--- src/rtl/fsm_memoria_resp_if.sv ---
// ---------------------------------------------------------------------------
// fsm_memoria_resp_if
// Bundle of the send/ack word-transfer handshake and the FIFO read port
// used by fsm_memoria_resp.
//   send    : 2-bit request code from the initiator (00 idle, 01 write)
//   dado    : DW-bit write data, valid while send==01
//   ack     : 2-bit response (00 none, 01 accepted, 10 error)
//   rd_en   : consumer pop request
//   rd_data : FIFO head word (first-word-fall-through)
//   empty   : FIFO empty flag
//   full    : FIFO full flag
//   count   : stored word count
//   err_cnt : saturating count of illegal requests
// Modports: slave (responder side), master (initiator / consumer side).
// ---------------------------------------------------------------------------
interface fsm_memoria_resp_if #(
   parameter int DW    = 16,
   parameter int DEPTH = 4
);
   localparam int CW = $clog2(DEPTH) + 1;

   logic [1:0]    send;
   logic [DW-1:0] dado;
   logic [1:0]    ack;
   logic          rd_en;
   logic [DW-1:0] rd_data;
   logic          empty;
   logic          full;
   logic [CW-1:0] count;
   logic [7:0]    err_cnt;

   modport slave (
      input  send, dado, rd_en,
      output ack, rd_data, empty, full, count, err_cnt
   );

   modport master (
      output send, dado, rd_en,
      input  ack, rd_data, empty, full, count, err_cnt
   );
endinterface

--- src/rtl/fsm_memoria_resp.sv ---
// ---------------------------------------------------------------------------
// fsm_memoria_resp
// Responder end of the send/ack word-transfer handshake. Accepted words are
// stored in a small circular FIFO that a downstream consumer drains through a
// first-word-fall-through read port. While the FIFO is full the request is
// held in STALL and ack is withheld (backpressure).
//
// Ports:
//   clk  : clock, rising edge
//   rst  : synchronous, active-high reset
//   bus  : fsm_memoria_resp_if.slave (send, dado, ack, rd_en, rd_data,
//          empty, full, count, err_cnt)
//
// Parameters:
//   DW       : data word width
//   DEPTH    : FIFO depth, power of two, >= 2
//   ACK_WAIT : extra wait cycles before ack when ACK_STALL_EN is defined
//
// Optional build macro ACK_STALL_EN: adds a WAIT state after each push that
// delays ack by ACK_WAIT cycles, modelling a slow memory.
// ---------------------------------------------------------------------------
module fsm_memoria_resp #(
   parameter int DW       = 16,
   parameter int DEPTH    = 4,
   parameter int ACK_WAIT = 2
) (
   input  logic                clk,
   input  logic                rst,
   fsm_memoria_resp_if.slave   bus
);
   localparam int PW = $clog2(DEPTH);
   localparam int CW = PW + 1;

   if (DEPTH < 2 || (DEPTH & (DEPTH - 1)) != 0) begin : g_bad_depth
      $error("fsm_memoria_resp: DEPTH must be a power of two >= 2");
   end
   if (ACK_WAIT < 1 || ACK_WAIT > 15) begin : g_bad_wait
      $error("fsm_memoria_resp: ACK_WAIT must be in 1..15");
   end

`ifdef ACK_STALL_EN
   typedef enum logic [2:0] {S_IDLE, S_STALL, S_ACK, S_NACK, S_WAIT} state_t;
   localparam state_t S_POST = S_WAIT;
`else
   typedef enum logic [2:0] {S_IDLE, S_STALL, S_ACK, S_NACK} state_t;
   localparam state_t S_POST = S_ACK;
`endif

   state_t         state_q, state_d;
   logic [1:0]     ack_q;
   logic [PW-1:0]  wr_ptr_q, rd_ptr_q;
   logic [CW-1:0]  count_q;
   logic [7:0]     err_q;
   logic [DW-1:0]  mem [DEPTH];

   logic full, empty, push, pop, req_wr, req_bad;

   assign full    = (count_q == CW'(DEPTH));
   assign empty   = (count_q == '0);
   assign req_wr  = (bus.send == 2'b01);
   assign req_bad = bus.send[1];
   assign pop     = bus.rd_en && !empty;

`ifdef ACK_STALL_EN
   logic [3:0] wcnt_q;
`endif

   function automatic logic [1:0] ack_decode(input state_t s);
      case (s)
         S_ACK:   ack_decode = 2'b01;
         S_NACK:  ack_decode = 2'b10;
         default: ack_decode = 2'b00;
      endcase
   endfunction

   // Next-state logic; full is the pre-pop value so a stalled request is
   // only accepted on the cycle after space frees.
   always_comb begin
      state_d = state_q;
      push    = 1'b0;
      case (state_q)
         S_IDLE: begin
            if (req_wr) begin
               if (!full) begin
                  push    = 1'b1;
                  state_d = S_POST;
               end else begin
                  state_d = S_STALL;
               end
            end else if (req_bad) begin
               state_d = S_NACK;
            end
         end
         S_STALL: begin
            if (req_wr && !full) begin
               push    = 1'b1;
               state_d = S_POST;
            end else if (req_bad) begin
               state_d = S_NACK;
            end else if (bus.send == 2'b00) begin
               state_d = S_IDLE;
            end
         end
         S_ACK, S_NACK: begin
            if (bus.send == 2'b00) state_d = S_IDLE;
         end
`ifdef ACK_STALL_EN
         // Leaving when the counter would reach zero lands the registered
         // ack exactly ACK_WAIT+1 cycles after the push edge.
         S_WAIT: begin
            if (wcnt_q <= 4'd1) state_d = S_ACK;
         end
`endif
         default: state_d = S_IDLE;
      endcase
   end

   always_ff @(posedge clk) begin
      if (rst) begin
         state_q  <= S_IDLE;
         ack_q    <= 2'b00;
         wr_ptr_q <= '0;
         rd_ptr_q <= '0;
         count_q  <= '0;
         err_q    <= '0;
      end else begin
         state_q <= state_d;
         // ack follows the registered state, one cycle behind it
         ack_q   <= ack_decode(state_q);
         if (push) wr_ptr_q <= wr_ptr_q + 1'b1;
         if (pop)  rd_ptr_q <= rd_ptr_q + 1'b1;
         if (push && !pop)      count_q <= count_q + 1'b1;
         else if (pop && !push) count_q <= count_q - 1'b1;
         if (state_d == S_NACK && state_q != S_NACK && err_q != 8'hFF)
            err_q <= err_q + 1'b1;
      end
   end

`ifdef ACK_STALL_EN
   always_ff @(posedge clk) begin
      if (rst) begin
         wcnt_q <= '0;
      end else if (push) begin
         wcnt_q <= 4'(ACK_WAIT);
      end else if (state_q == S_WAIT && wcnt_q != 4'd0) begin
         wcnt_q <= wcnt_q - 1'b1;
      end
   end
`endif

   // Storage is not reset; contents are meaningless until pushed.
   always_ff @(posedge clk) begin
      if (push) mem[wr_ptr_q] <= bus.dado;
   end

   assign bus.ack     = ack_q;
   assign bus.rd_data = empty ? '0 : mem[rd_ptr_q];
   assign bus.empty   = empty;
   assign bus.full    = full;
   assign bus.count   = count_q;
   assign bus.err_cnt = err_q;
endmodule

--- src/flat_wrapper.sv ---
// flat-port wrapper written by rule: the top's interface ports become plain ports
module fsm_memoria_resp_flat 
#(
   parameter int DW       = 16,
   parameter int DEPTH    = 4,
   parameter int ACK_WAIT = 2
)
  (clk, rst, bus_send, bus_dado, bus_rd_en, bus_ack, bus_rd_data, bus_empty, bus_full, bus_count, bus_err_cnt);
  fsm_memoria_resp_if #(.DW(DW), .DEPTH(DEPTH)) bus_i ();
  input  logic clk;
  input  logic rst;
  input wire logic [$bits(bus_i.send)-1:0] bus_send;
  input wire logic [$bits(bus_i.dado)-1:0] bus_dado;
  input wire logic [$bits(bus_i.rd_en)-1:0] bus_rd_en;
  output wire logic [$bits(bus_i.ack)-1:0] bus_ack;
  output wire logic [$bits(bus_i.rd_data)-1:0] bus_rd_data;
  output wire logic [$bits(bus_i.empty)-1:0] bus_empty;
  output wire logic [$bits(bus_i.full)-1:0] bus_full;
  output wire logic [$bits(bus_i.count)-1:0] bus_count;
  output wire logic [$bits(bus_i.err_cnt)-1:0] bus_err_cnt;
  assign bus_i.send = bus_send;
  assign bus_i.dado = bus_dado;
  assign bus_i.rd_en = bus_rd_en;
  assign bus_ack = bus_i.ack;
  assign bus_rd_data = bus_i.rd_data;
  assign bus_empty = bus_i.empty;
  assign bus_full = bus_i.full;
  assign bus_count = bus_i.count;
  assign bus_err_cnt = bus_i.err_cnt;
  fsm_memoria_resp #(.DW(DW), .DEPTH(DEPTH), .ACK_WAIT(ACK_WAIT)) u_core (.clk(clk), .rst(rst), .bus(bus_i));
endmodule
--- config.mk ---
export PLATFORM = asap7
export DESIGN_NAME = fsm_memoria_resp_flat
export DESIGN_NICKNAME = d
export VERILOG_FILES = /design/src/rtl/fsm_memoria_resp_if.sv /design/src/rtl/fsm_memoria_resp.sv /design/src/flat_wrapper.sv
export SDC_FILE = /design/constraint.sdc
export NUM_CORES = 1
export LEC_CHECK = 0
export BUFFER_PORTS_ARGS = -buffer_cell BUFx2_ASAP7_75t_R
export CORE_ASPECT_RATIO = 0.75
export CORE_UTILIZATION = 53
export CORNER = WC
export CTS_CLUSTER_SIZE = 12
export DETAILED_ROUTE_END_ITERATION = 10
export MAX_ROUTING_LAYER = M5
export PLACE_DENSITY = 0.78
export SKIP_LAST_GASP = 1
export SLEW_MARGIN = 25
export SYNTH_ARGS = -nofsm -noshare
export SYNTH_HDL_FRONTEND = slang
export SYNTH_SLANG_ARGS = --single-unit
--- constraint.sdc ---
# times in ps, capacitances in fF
create_clock -name clk -period 440 [get_ports clk]
set_clock_uncertainty 5 [all_clocks]
set_input_delay 88 -clock clk [delete_from_list [all_inputs] [get_ports clk]]
set_output_delay 88 -clock clk [all_outputs]
set_load 2 [all_outputs]
==> out/qor.json, run 1 <==
{
  "outcome": "finished, violations left",
  "violations": "negative setup slack",
  "synth_cells": 439,
  "mappedNetlistArea_um2": 56.6,
  "final-hold-violation-count": 0,
  "fp.dieArea_um2": 153,
  "tritoncts_clock_tree": "done",
  "min_delay_worst_endpoint": "u_core.bus.count[2]",
  "grt_first_pass_wirelength_um": 1630,
  "worst-path-max-fanout": 34,
  "design.core.area_um2": 103,
  "final_max_slew_viol_count": 0,
  "post_drt_wl_per_cell_um": 1.74,
  "cap_violations": 0,
  "r2r_start": "u_core.bus.count[1]",
  "warnings_synthesis": 1,
  "critical_path_required_ps": 347,
  "critical_hold_path_startpoint": "rst",
  "path_clk_slew_ps": 35,
  "period_share_pct": 113,
  "gp_routability_congestion": 0.553,
  "post-route-drc-count": 0,
  "synth.ff_latch_count": 85,
  "r2r_setup_slack_ps": 0.5,
  "clock-sinks": 85,
  "power.total_uw": 752,
  "cts_max_path_buffers": 2,
  "antennaDiodeCount": 0,
  "most_common_cell_in_the_netlist": "DFFHQNx1",
  "drive_above_1_share_pct": 35.8,
  "h-tree-depth": 3,
  "worst_slew_margin_rel_pct": 47.0,
  "cts_buffers": 9,
  "min_path_type": "in -> reg",
  "highest_cell_delay_on_the_worst_timing_path_ps": 127,
  "avg_inst_size_synth_um2": 0.129,
  "worst_setup_path_start_kind": "flop",
  "cts_hold_buf": 0,
  "post-synth-top-area-cell": "DFFHQNx1",
  "floorplan.initialDensity_pct": 55.1,
  "place.detailed.hpwl_um": 670,
  "max_freq_ghz": 2.00,
  "yosysUniqueCellTypes": 31,
  "synth_largest_type_area_fraction_pct": 43.8,
  "synthFlopType": "DFFHQNx1",
  "timing.critical_path.arrival_ps": 406,
  "rr_endpoint": "u_core.bus.count[2]",
  "via_count_of_the_first_global_routing_pass": 3543,
  "track_usage_pct": 10.8,
  "dieWidth_um": 13.9,
  "placedCellCount": 546,
  "endpoint_kind": "output port",
  "grt_start_max_net_pins": 35,
  "power.static_leakage_nw": 808,
  "std_cell_rows": 32,
  "drt_iter0_markers": 102,
  "cts.root.buffer_cell": "BUFx4",
  "timing.critical_path.slowest_stage_cell": "DFFHQNx3",
  "rsz0062_at_grt": "true",
  "min_period_ps": 499,
  "peakVddDrop_mv": 2.87,
  "worst_tran_pin_value_ps": 170,
  "worst_skew_pair.late_latency_ps": 92,
  "crit_family": "flip-flops",
  "critical_path.n_buffers_inverters": 2,
  "totalNegativeSetupSlack_ps": -851,
  "nets": 528,
  "port-buffer-count": 51,
  "final.hold.worst_slack_ps": 11.7,
  "die_height_um": 10.9,
  "finalNonFillerCells": 573,
  "floorplan.io_pins": 52,
  "vias_per_cell": 6.64,
  "synthToLayoutAreaGrowth_pct": 14.2,
  "synth_top_cells_by_area": "DFFHQNx1 44%, NOR2x1 9.7%, AO21x1 9.6%, OA211x2 7.0%, NAND2x1 5.9%",
  "reg2reg_depth": 10,
  "synth_nets": 461,
  "synth_commonest_cells": "85 x DFFHQNx1, 63 x NOR2x1, 62 x AO21x1",
  "min_delay_path_depth": 2,
  "count_of_final_setup_violators": 16,
  "drt-pass1-iter-count": 4,
  "routed-via-count": 3805,
  "ant_nets": 0,
  "synth-seq-area-share_pct": 43.8,
  "final.setup.worst_slack_ps": -58.9,
  "kind_of_critical_path": "reg -> out",
  "power-per-cell-area_mw_per_mm2": 11600,
  "postRouteWirelength_um": 998,
  "globalRouteOverflowTotal": 0,
  "synthArstFlopShare_pct": 0,
  "cp_cell_sequence": "BUFx12f, OA211x2, OA21x2, BUFx2"
}
==> stage by stage <==
| step | cell area (um2) | utilization, % | setup slack (ps) |
|---|---|---|---|
| final | 64.7 | 63.0 | -58.9 |
| after global routing | 64.7 | 63.0 | -69.0 |
| after CTS | 63.9 | 62.2 | -57.1 |
| after detailed placement | 61.2 | 59.6 | 25.8 |
| after global placement | 61.2 | 59.6 | 31.6 |
| after floorplan | 56.7 | - | -21.4 |
==> cell families (layout without fill, tap and decap cells) <==
group | Yosys count | after routing | share of synthesized area [%]
AOI/OAI and AO/OA | 129 | 129 | 23.4
xor gates and xnor gates | 6 | 6 | 1.70
adders and majority gates | 1 | 1 | 0.361
buffers and inverters | 82 | 152 | 9.38
DFF | 85 | 85 | 43.8
and+or+nand+nor | 136 | 136 | 21.4
==> layout by cell type, fill, tap and decap left out, types with 9 or more instances in the layout <==
cell / instances
OA21x2: 22
BUFx4: 9
BUFx2: 62
AO21x1: 62
NAND2x1: 37
BUFx3: 11
BUFx6f: 9
NOR2x1: 63
INVx1: 53
OA211x2: 34
DFFHQNx1: 84
==> routing by layer <==
layer / GRT usage [%] / wire, um / up-vias
M7: - / 0 / -
M6: - / 0 / 0
M5: 2.70 / 33 / 0
M4: 3.13 / 95 / 43
M3: 15.7 / 463 / 205
M2: 18.8 / 406 / 1992
M1: - / - / 1565
==> worst max-delay path by stage <==
stage,cells past startpoint,from,end
after detailed placement,5,u_core.bus.count[1],bus_rd_data[10]
final,4,flop,bus_rd_data[0]
after global placement,5,u_core.bus.count[1],bus_rd_data[12]
after floorplan,8,u_core.bus.count[1],u_core.bus.count[2]
after global routing,4,flop,bus_rd_data[0]
after CTS,4,flop,bus_rd_data[14]
==> final cells by class <==
cell class | count | area (um2)
Timing Repair Buffer | 82 | 7.03
Fill cell | 544 | 38.0
Multi-Input combinational cell | 272 | 26.8
Tap cell | 64 | 1.87
Sequential cell | 85 | 24.8
Clock buffer | 14 | 1.68
Inverter | 56 | 2.52
==> power breakdown <==
part | switching (mW) | total [mW] | internal (mW)
Combinational | 0.138 | 0.331 | 0.192
Sequential | 0.0396 | 0.312 | 0.272
Clock | 0.0548 | 0.109 | 0.0545
Total | 0.232 | 0.752 | 0.519
==> sequential cells by signal, summed over array words and instances, names as in the netlist, named ones only <==
name,count
u_core.rd_ptr_q,2
u_core.bus.ack,2
u_core.bus.err_cnt,8
u_core.state_q,2
u_core.wr_ptr_q,2
u_core.bus.count,3
u_core.mem,64
==> what timing repair did <==
| item | in CTS | in global routing |
|---|---|---|
| setup buffers | 5 | 6 |
| pin swaps | 1 | 6 |
| cloned | 2 | 0 |
| resized for setup | 18 | 11 |
| setup endpoints to repair | 17 | 19 |
==> worst register-to-register path, stage delays in order, from the launching register on <==
cell      delay (ps)
DFFHQNx1          93
BUFx6f            39
NAND3x2           35
BUFx3             39
NAND2x2           14
AND2x4            31
FAx1              45
BUFx3             43
AND3x1            43
OAI21x1           19
AOI21x1           18
No activity file was read; power rests on OpenSTA's default activity.
==> run 2, diff against run 1 <==
--- a/config.mk
+++ b/config.mk
@@ -13,6 +13,7 @@
 export DETAILED_ROUTE_END_ITERATION = 10
 export MAX_ROUTING_LAYER = M5
 export PLACE_DENSITY = 0.78
+export SETUP_SLACK_MARGIN = 10.0
 export SKIP_LAST_GASP = 1
 export SLEW_MARGIN = 25
 export SYNTH_ARGS = -nofsm -noshare
==> run 2 against run 1 <==
Net effect: the run still ends with negative setup slack unresolved; sequential share of layout area fell by 0.58 points; first-iteration DRC count down 0.98%; die area did not move; final area rose by 1.6%; sequential power about the same; critical path type unchanged; largest power group unchanged.
==> out/qor.json, run 2 (synthesis results as in run 1) <==
{
  "final-hold-violation-count": 0,
  "seq_power_share_pct": 39.8,
  "power.static_leakage_nw": 832,
  "worst_setup_path_start_kind": "flop",
  "violations": "negative setup slack",
  "detailroute.wirelength.m3_um": 427,
  "cp_cell_sequence": "BUFx12f, OA211x2, OA21x2, BUFx2",
  "min_path_type": "in -> reg",
  "antennaDiodeCount": 0,
  "min_delay_path_depth": 2,
  "drt_iter0_markers": 101,
  "std_cell_rows": 32,
  "final_max_slew_viol_count": 0,
  "ant_nets": 0,
  "m4RoutedLength_um": 81,
  "place_ws_ps": 7.69,
  "track_usage_pct": 10.4,
  "rsz0062_at_grt": "true",
  "clock_power_share_pct": 17.2,
  "min_period_ps": 499,
  "power.share.combinational_pct": 43.0,
  "place.detailed.hpwl_um": 620,
  "h-tree-depth": 3,
  "nets": 529,
  "timing.critical_path.slowest_stage_cell": "DFFHQNx3",
  "worst-path-max-fanout": 42,
  "critical_path.n_buffers_inverters": 2,
  "p_sw_share_pct": 30.0,
  "grt_first_pass_wirelength_um": 1600,
  "switchingPower_uw": 235,
  "layout.filler_cells": 536,
  "critical_path_required_ps": 347,
  "postRouteWirelength_um": 964,
  "via_count_of_the_first_global_routing_pass": 3578,
  "path_clk_slew_ps": 37,
  "top_metal_used": "M5",
  "cts_hold_buf": 0,
  "power-per-cell-area_mw_per_mm2": 11900,
  "final_core_util_pct": 64.0,
  "gp_routability_congestion": 0.582,
  "largest-register": "u_core.mem",
  "final.setup.worst_slack_ps": -59.0,
  "worst_slew_margin_rel_pct": 49.8,
  "worst_tran_pin_value_ps": 161,
  "cts.root.buffer_cell": "BUFx4",
  "layout.cells.most_common_list": "83 x DFFHQNx1, 63 x NOR2x1, 63 x BUFx2",
  "synthToLayoutAreaGrowth_pct": 16.1,
  "crit_cells": 4,
  "post_drt_wl_per_cell_um": 1.67,
  "power.total_uw": 785,
  "outcome": "finished, violations left",
  "design.core.area_um2": 103,
  "max_freq_ghz": 2.00,
  "crit_family": "flip-flops",
  "tritoncts_clock_tree": "done",
  "cts_buffers": 9,
  "fp.dieArea_um2": 153,
  "reg2reg_depth": 11,
  "routed-via-count": 3751,
  "port-buffer-count": 51,
  "dieWidth_um": 13.9,
  "clock-sinks": 85,
  "grt_start_max_net_pins": 43,
  "internal_power_uw": 548,
  "drt-m2-wl_um": 414,
  "cap_violations": 0,
  "globalRouteOverflowTotal": 0,
  "drive_above_1_share_pct": 36.7,
  "vias_per_cell": 6.51,
  "peakVddDrop_mv": 3.15,
  "drt-pass1-iter-count": 4,
  "most_common_cell_after_layout_fill_and_taps_aside": "DFFHQNx1",
  "die_height_um": 10.9,
  "floorplan.initialDensity_pct": 55.1,
  "totalNegativeSetupSlack_ps": -887,
  "timing.critical_path.arrival_ps": 406,
  "worst_skew_pair.late_latency_ps": 93,
  "endpoint_kind": "output port",
  "highest_cell_delay_on_the_worst_timing_path_ps": 123,
  "count_of_final_setup_violators": 17,
  "kind_of_critical_path": "reg -> out",
  "number_of_flip_flops_under_the_largest_register_name": 64,
  "floorplan.io_pins": 52,
  "cts_max_path_buffers": 2,
  "post-route-drc-count": 0,
  "period_share_pct": 113
}
==> run 2: final cells by class <==
type / count / area [um2] / area share [%]
multi-input combinational: 272 / 26.8 / 40.8
sequential: 85 / 24.8 / 37.8
timing repair buffer: 82 / 7.29 / 11.1
inverter: 56 / 2.57 / 3.91
clock buffer: 16 / 2.27 / 3.46
tap: 64 / 1.87 / 2.84
timing repair inverter: 1 / 0.0583 / 0.0888
==> run 2: stage by stage <==
step,hold slack (ps),cells,area [um2]
2_1_floorplan,74.3,439,56.7
3_3_place_gp,83.8,541,60.8
3_5_place_dp,86.8,541,60.8
4_1_cts,9.15,567,64.4
5_1_grt,6.82,576,65.7
6_report,9.32,576,65.7
==> run 2: what timing repair did <==
item | in CTS | in global routing
endpoints found under the setup margin | 18 | 68
setup buffers | 8 | 8
pin swaps | 2 | 5
gates cloned | 2 | 2
resized for setup | 22 | 19
==> run 2: metal layers <==
metal	track usage, %	vias to the layer above
M2	18.8	1969
M7	-	-
M1	-	1569
M4	3.20	48
M3	14.4	165
M6	-	0
M5	2.76	0
==> run 2: power groups by stage <==
stage          Combinational (mW)  Sequential, mW  Clock (mW)
4_1_cts                     0.319           0.312       0.136
6_report                    0.337           0.312       0.135
3_5_place_dp                0.288           0.321           0
3_3_place_gp                0.286           0.320           0
5_1_grt                     0.355           0.316       0.142
2_1_floorplan               0.233           0.319           0
==> run 2: worst paths after layout <==
check,start,to,slack [ps]
setup / recovery,flop,bus_rd_data[3],-59
hold / removal,rst,u_core.bus.count[2],9
setup reg to reg,u_core.bus.count[1],u_core.bus.count[2],-20
hold reg to reg,u_core.bus.err_cnt[7],u_core.bus.err_cnt[6],88
==> run 3, diff against run 2 <==
--- a/config.mk
+++ b/config.mk
@@ -11,10 +11,10 @@
 export CORNER = WC
 export CTS_CLUSTER_SIZE = 12
 export DETAILED_ROUTE_END_ITERATION = 10
+export HOLD_SLACK_MARGIN = 5.0
 export MAX_ROUTING_LAYER = M5
 export PLACE_DENSITY = 0.78
 export SETUP_SLACK_MARGIN = 10.0
-export SKIP_LAST_GASP = 1
 export SLEW_MARGIN = 25
 export SYNTH_ARGS = -nofsm -noshare
 export SYNTH_HDL_FRONTEND = slang
==> run 3 against run 2 <==
Net effect: the run still ends with negative setup slack unresolved; maximum frequency shrank 0.16%; critical path depth is the same; register-to-register slack gained 25 ps; power grew 2.1%; utilization grew 1.9 points; sequential power is essentially flat; final cell count grew 1.2%; clock power is essentially flat; largest cell class unchanged.
==> out/qor.json, run 3 (synthesis results as in run 1) <==
{
  "outcome": "finished, violations left",
  "violations": "negative setup slack",
  "synthToLayoutAreaGrowth_pct": 19.6,
  "endpoint_kind": "output port",
  "die_height_um": 10.9,
  "timing.critical_path.arrival_ps": 407,
  "post-route-drc-count": 0,
  "drt-pass1-iter-count": 3,
  "vias_per_cell": 6.57,
  "routed-via-count": 3831,
  "dieWidth_um": 13.9,
  "post_drt_wl_per_cell_um": 1.80,
  "globalRouteOverflowTotal": 0,
  "worst_slew_margin_rel_pct": 49.8,
  "drt_iter0_markers": 133,
  "finalNonFillerCells": 583,
  "peakVddDrop_mv": 3.19,
  "fp.dieArea_um2": 153,
  "nets": 536,
  "grt_first_pass_wirelength_um": 1610,
  "placedCellCount": 541,
  "floorplan.io_pins": 52,
  "rsz0062_at_grt": "true",
  "layout.cells.most_common_list": "83 x DFFHQNx1, 62 x AO21x1, 57 x NOR2x1",
  "port-buffer-count": 51,
  "kind_of_critical_path": "reg -> out",
  "h-tree-depth": 3,
  "totalNegativeSetupSlack_ps": -878,
  "worst_skew_pair.late_latency_ps": 96,
  "cts_hold_buf": 0,
  "worst_setup_path_start_kind": "flop",
  "power.total_uw": 801,
  "floorplan.initialDensity_pct": 55.1,
  "drt-m2-wl_um": 424,
  "power-per-cell-area_mw_per_mm2": 11800,
  "ant_nets": 0,
  "final.setup.worst_slack_ps": -59.8,
  "min_path_type": "in -> reg",
  "design.core.area_um2": 103,
  "drive_above_1_share_pct": 38.5,
  "m4RoutedLength_um": 105,
  "most_common_cell_after_layout_fill_and_taps_aside": "DFFHQNx1",
  "detailroute.wirelength.m3_um": 478,
  "postRouteWirelength_um": 1050,
  "cts.root.buffer_cell": "BUFx4",
  "power.static_leakage_nw": 908,
  "clock-sinks": 85,
  "place.detailed.hpwl_um": 620,
  "count_of_final_setup_violators": 16,
  "path_clk_slew_ps": 38,
  "grt_start_max_net_pins": 43,
  "antennaDiodeCount": 0,
  "track_usage_pct": 10.4,
  "period_share_pct": 114,
  "final-hold-violation-count": 0,
  "number_of_flip_flops_under_the_largest_register_name": 64,
  "largest-register": "u_core.mem",
  "min_period_ps": 500,
  "gp_routability_congestion": 0.582,
  "cts_buffers": 9,
  "max_freq_ghz": 2.00,
  "worst_tran_pin_value_ps": 161,
  "final_core_util_pct": 66.0,
  "cts_max_path_buffers": 2,
  "worst-path-max-fanout": 42,
  "final.hold.worst_slack_ps": 7.23,
  "critical_path_required_ps": 347,
  "final_max_slew_viol_count": 0,
  "tritoncts_clock_tree": "done",
  "via_count_of_the_first_global_routing_pass": 3583,
  "std_cell_rows": 32,
  "cap_violations": 0
}
## run 3: changes by cell type in the layout (fill, tap and decap cells not counted), sizes merged
cell | previous run | this run
BUF | 98 | 105
## run 3: cell type report
class	count	area, um2
tap	64	1.87
fill	518	34.9
timing repair inverter	1	0.0583
timing repair buffer	89	8.78
clock buffer	16	2.27
inverter	56	2.57
multi-input combinational	272	27.3
sequential	85	24.8
## run 3: worst paths after layout
kind                                            start                     to  slack, ps  cells after the start
worst max-delay path                             flop         bus_rd_data[3]        -60                      4
worst min-delay path                              rst    u_core.bus.count[2]          7                      2
worst max register to register    u_core.bus.count[1]    u_core.bus.count[2]          5                     10
worst min register to register  u_core.bus.err_cnt[7]  u_core.bus.err_cnt[6]         88                      1
## run 3: worst max-delay path, stage by stage, from the launching register on
cell      delay, ps
DFFHQNx3        123
BUFx12f          51
OA211x2          58
OA21x2           38
BUFx2            33
## run 3: routing by layer
layer,track usage (%),vias up,share of wire (%)
M7,-,-,0
M2,18.9,2007,40
M4,3.26,46,10
M5,2.76,0,3.7
M1,-,1583,-
M3,14.4,195,46
M6,-,0,0
## run 3: through the flow
stage | setup slack, ps | area [um2]
2_1_floorplan | -21.4 | 56.7
3_3_place_gp | 11.8 | 60.8
3_5_place_dp | 7.69 | 60.8
4_1_cts | -56.2 | 64.9
5_1_grt | -73.2 | 67.7
6_report | -59.8 | 67.7
## run 3: power breakdown
| group | leakage, nW | total (mW) | internal [mW] | switching (mW) |
|---|---|---|---|---|
| combinational | 603 | 0.351 | 0.211 | 0.140 |
| sequential | 263 | 0.314 | 0.272 | 0.0420 |
| clock | 42.2 | 0.136 | 0.0769 | 0.0589 |
## run 3: timing repair
| item | CTS | global route |
|---|---|---|
| gates cloned | 2 | 7 |
| setup buffers | 8 | 11 |
| pin swaps | 10 | 6 |
| resized for setup | 35 | 40 |
| setup endpoints to repair | 18 | 68 |
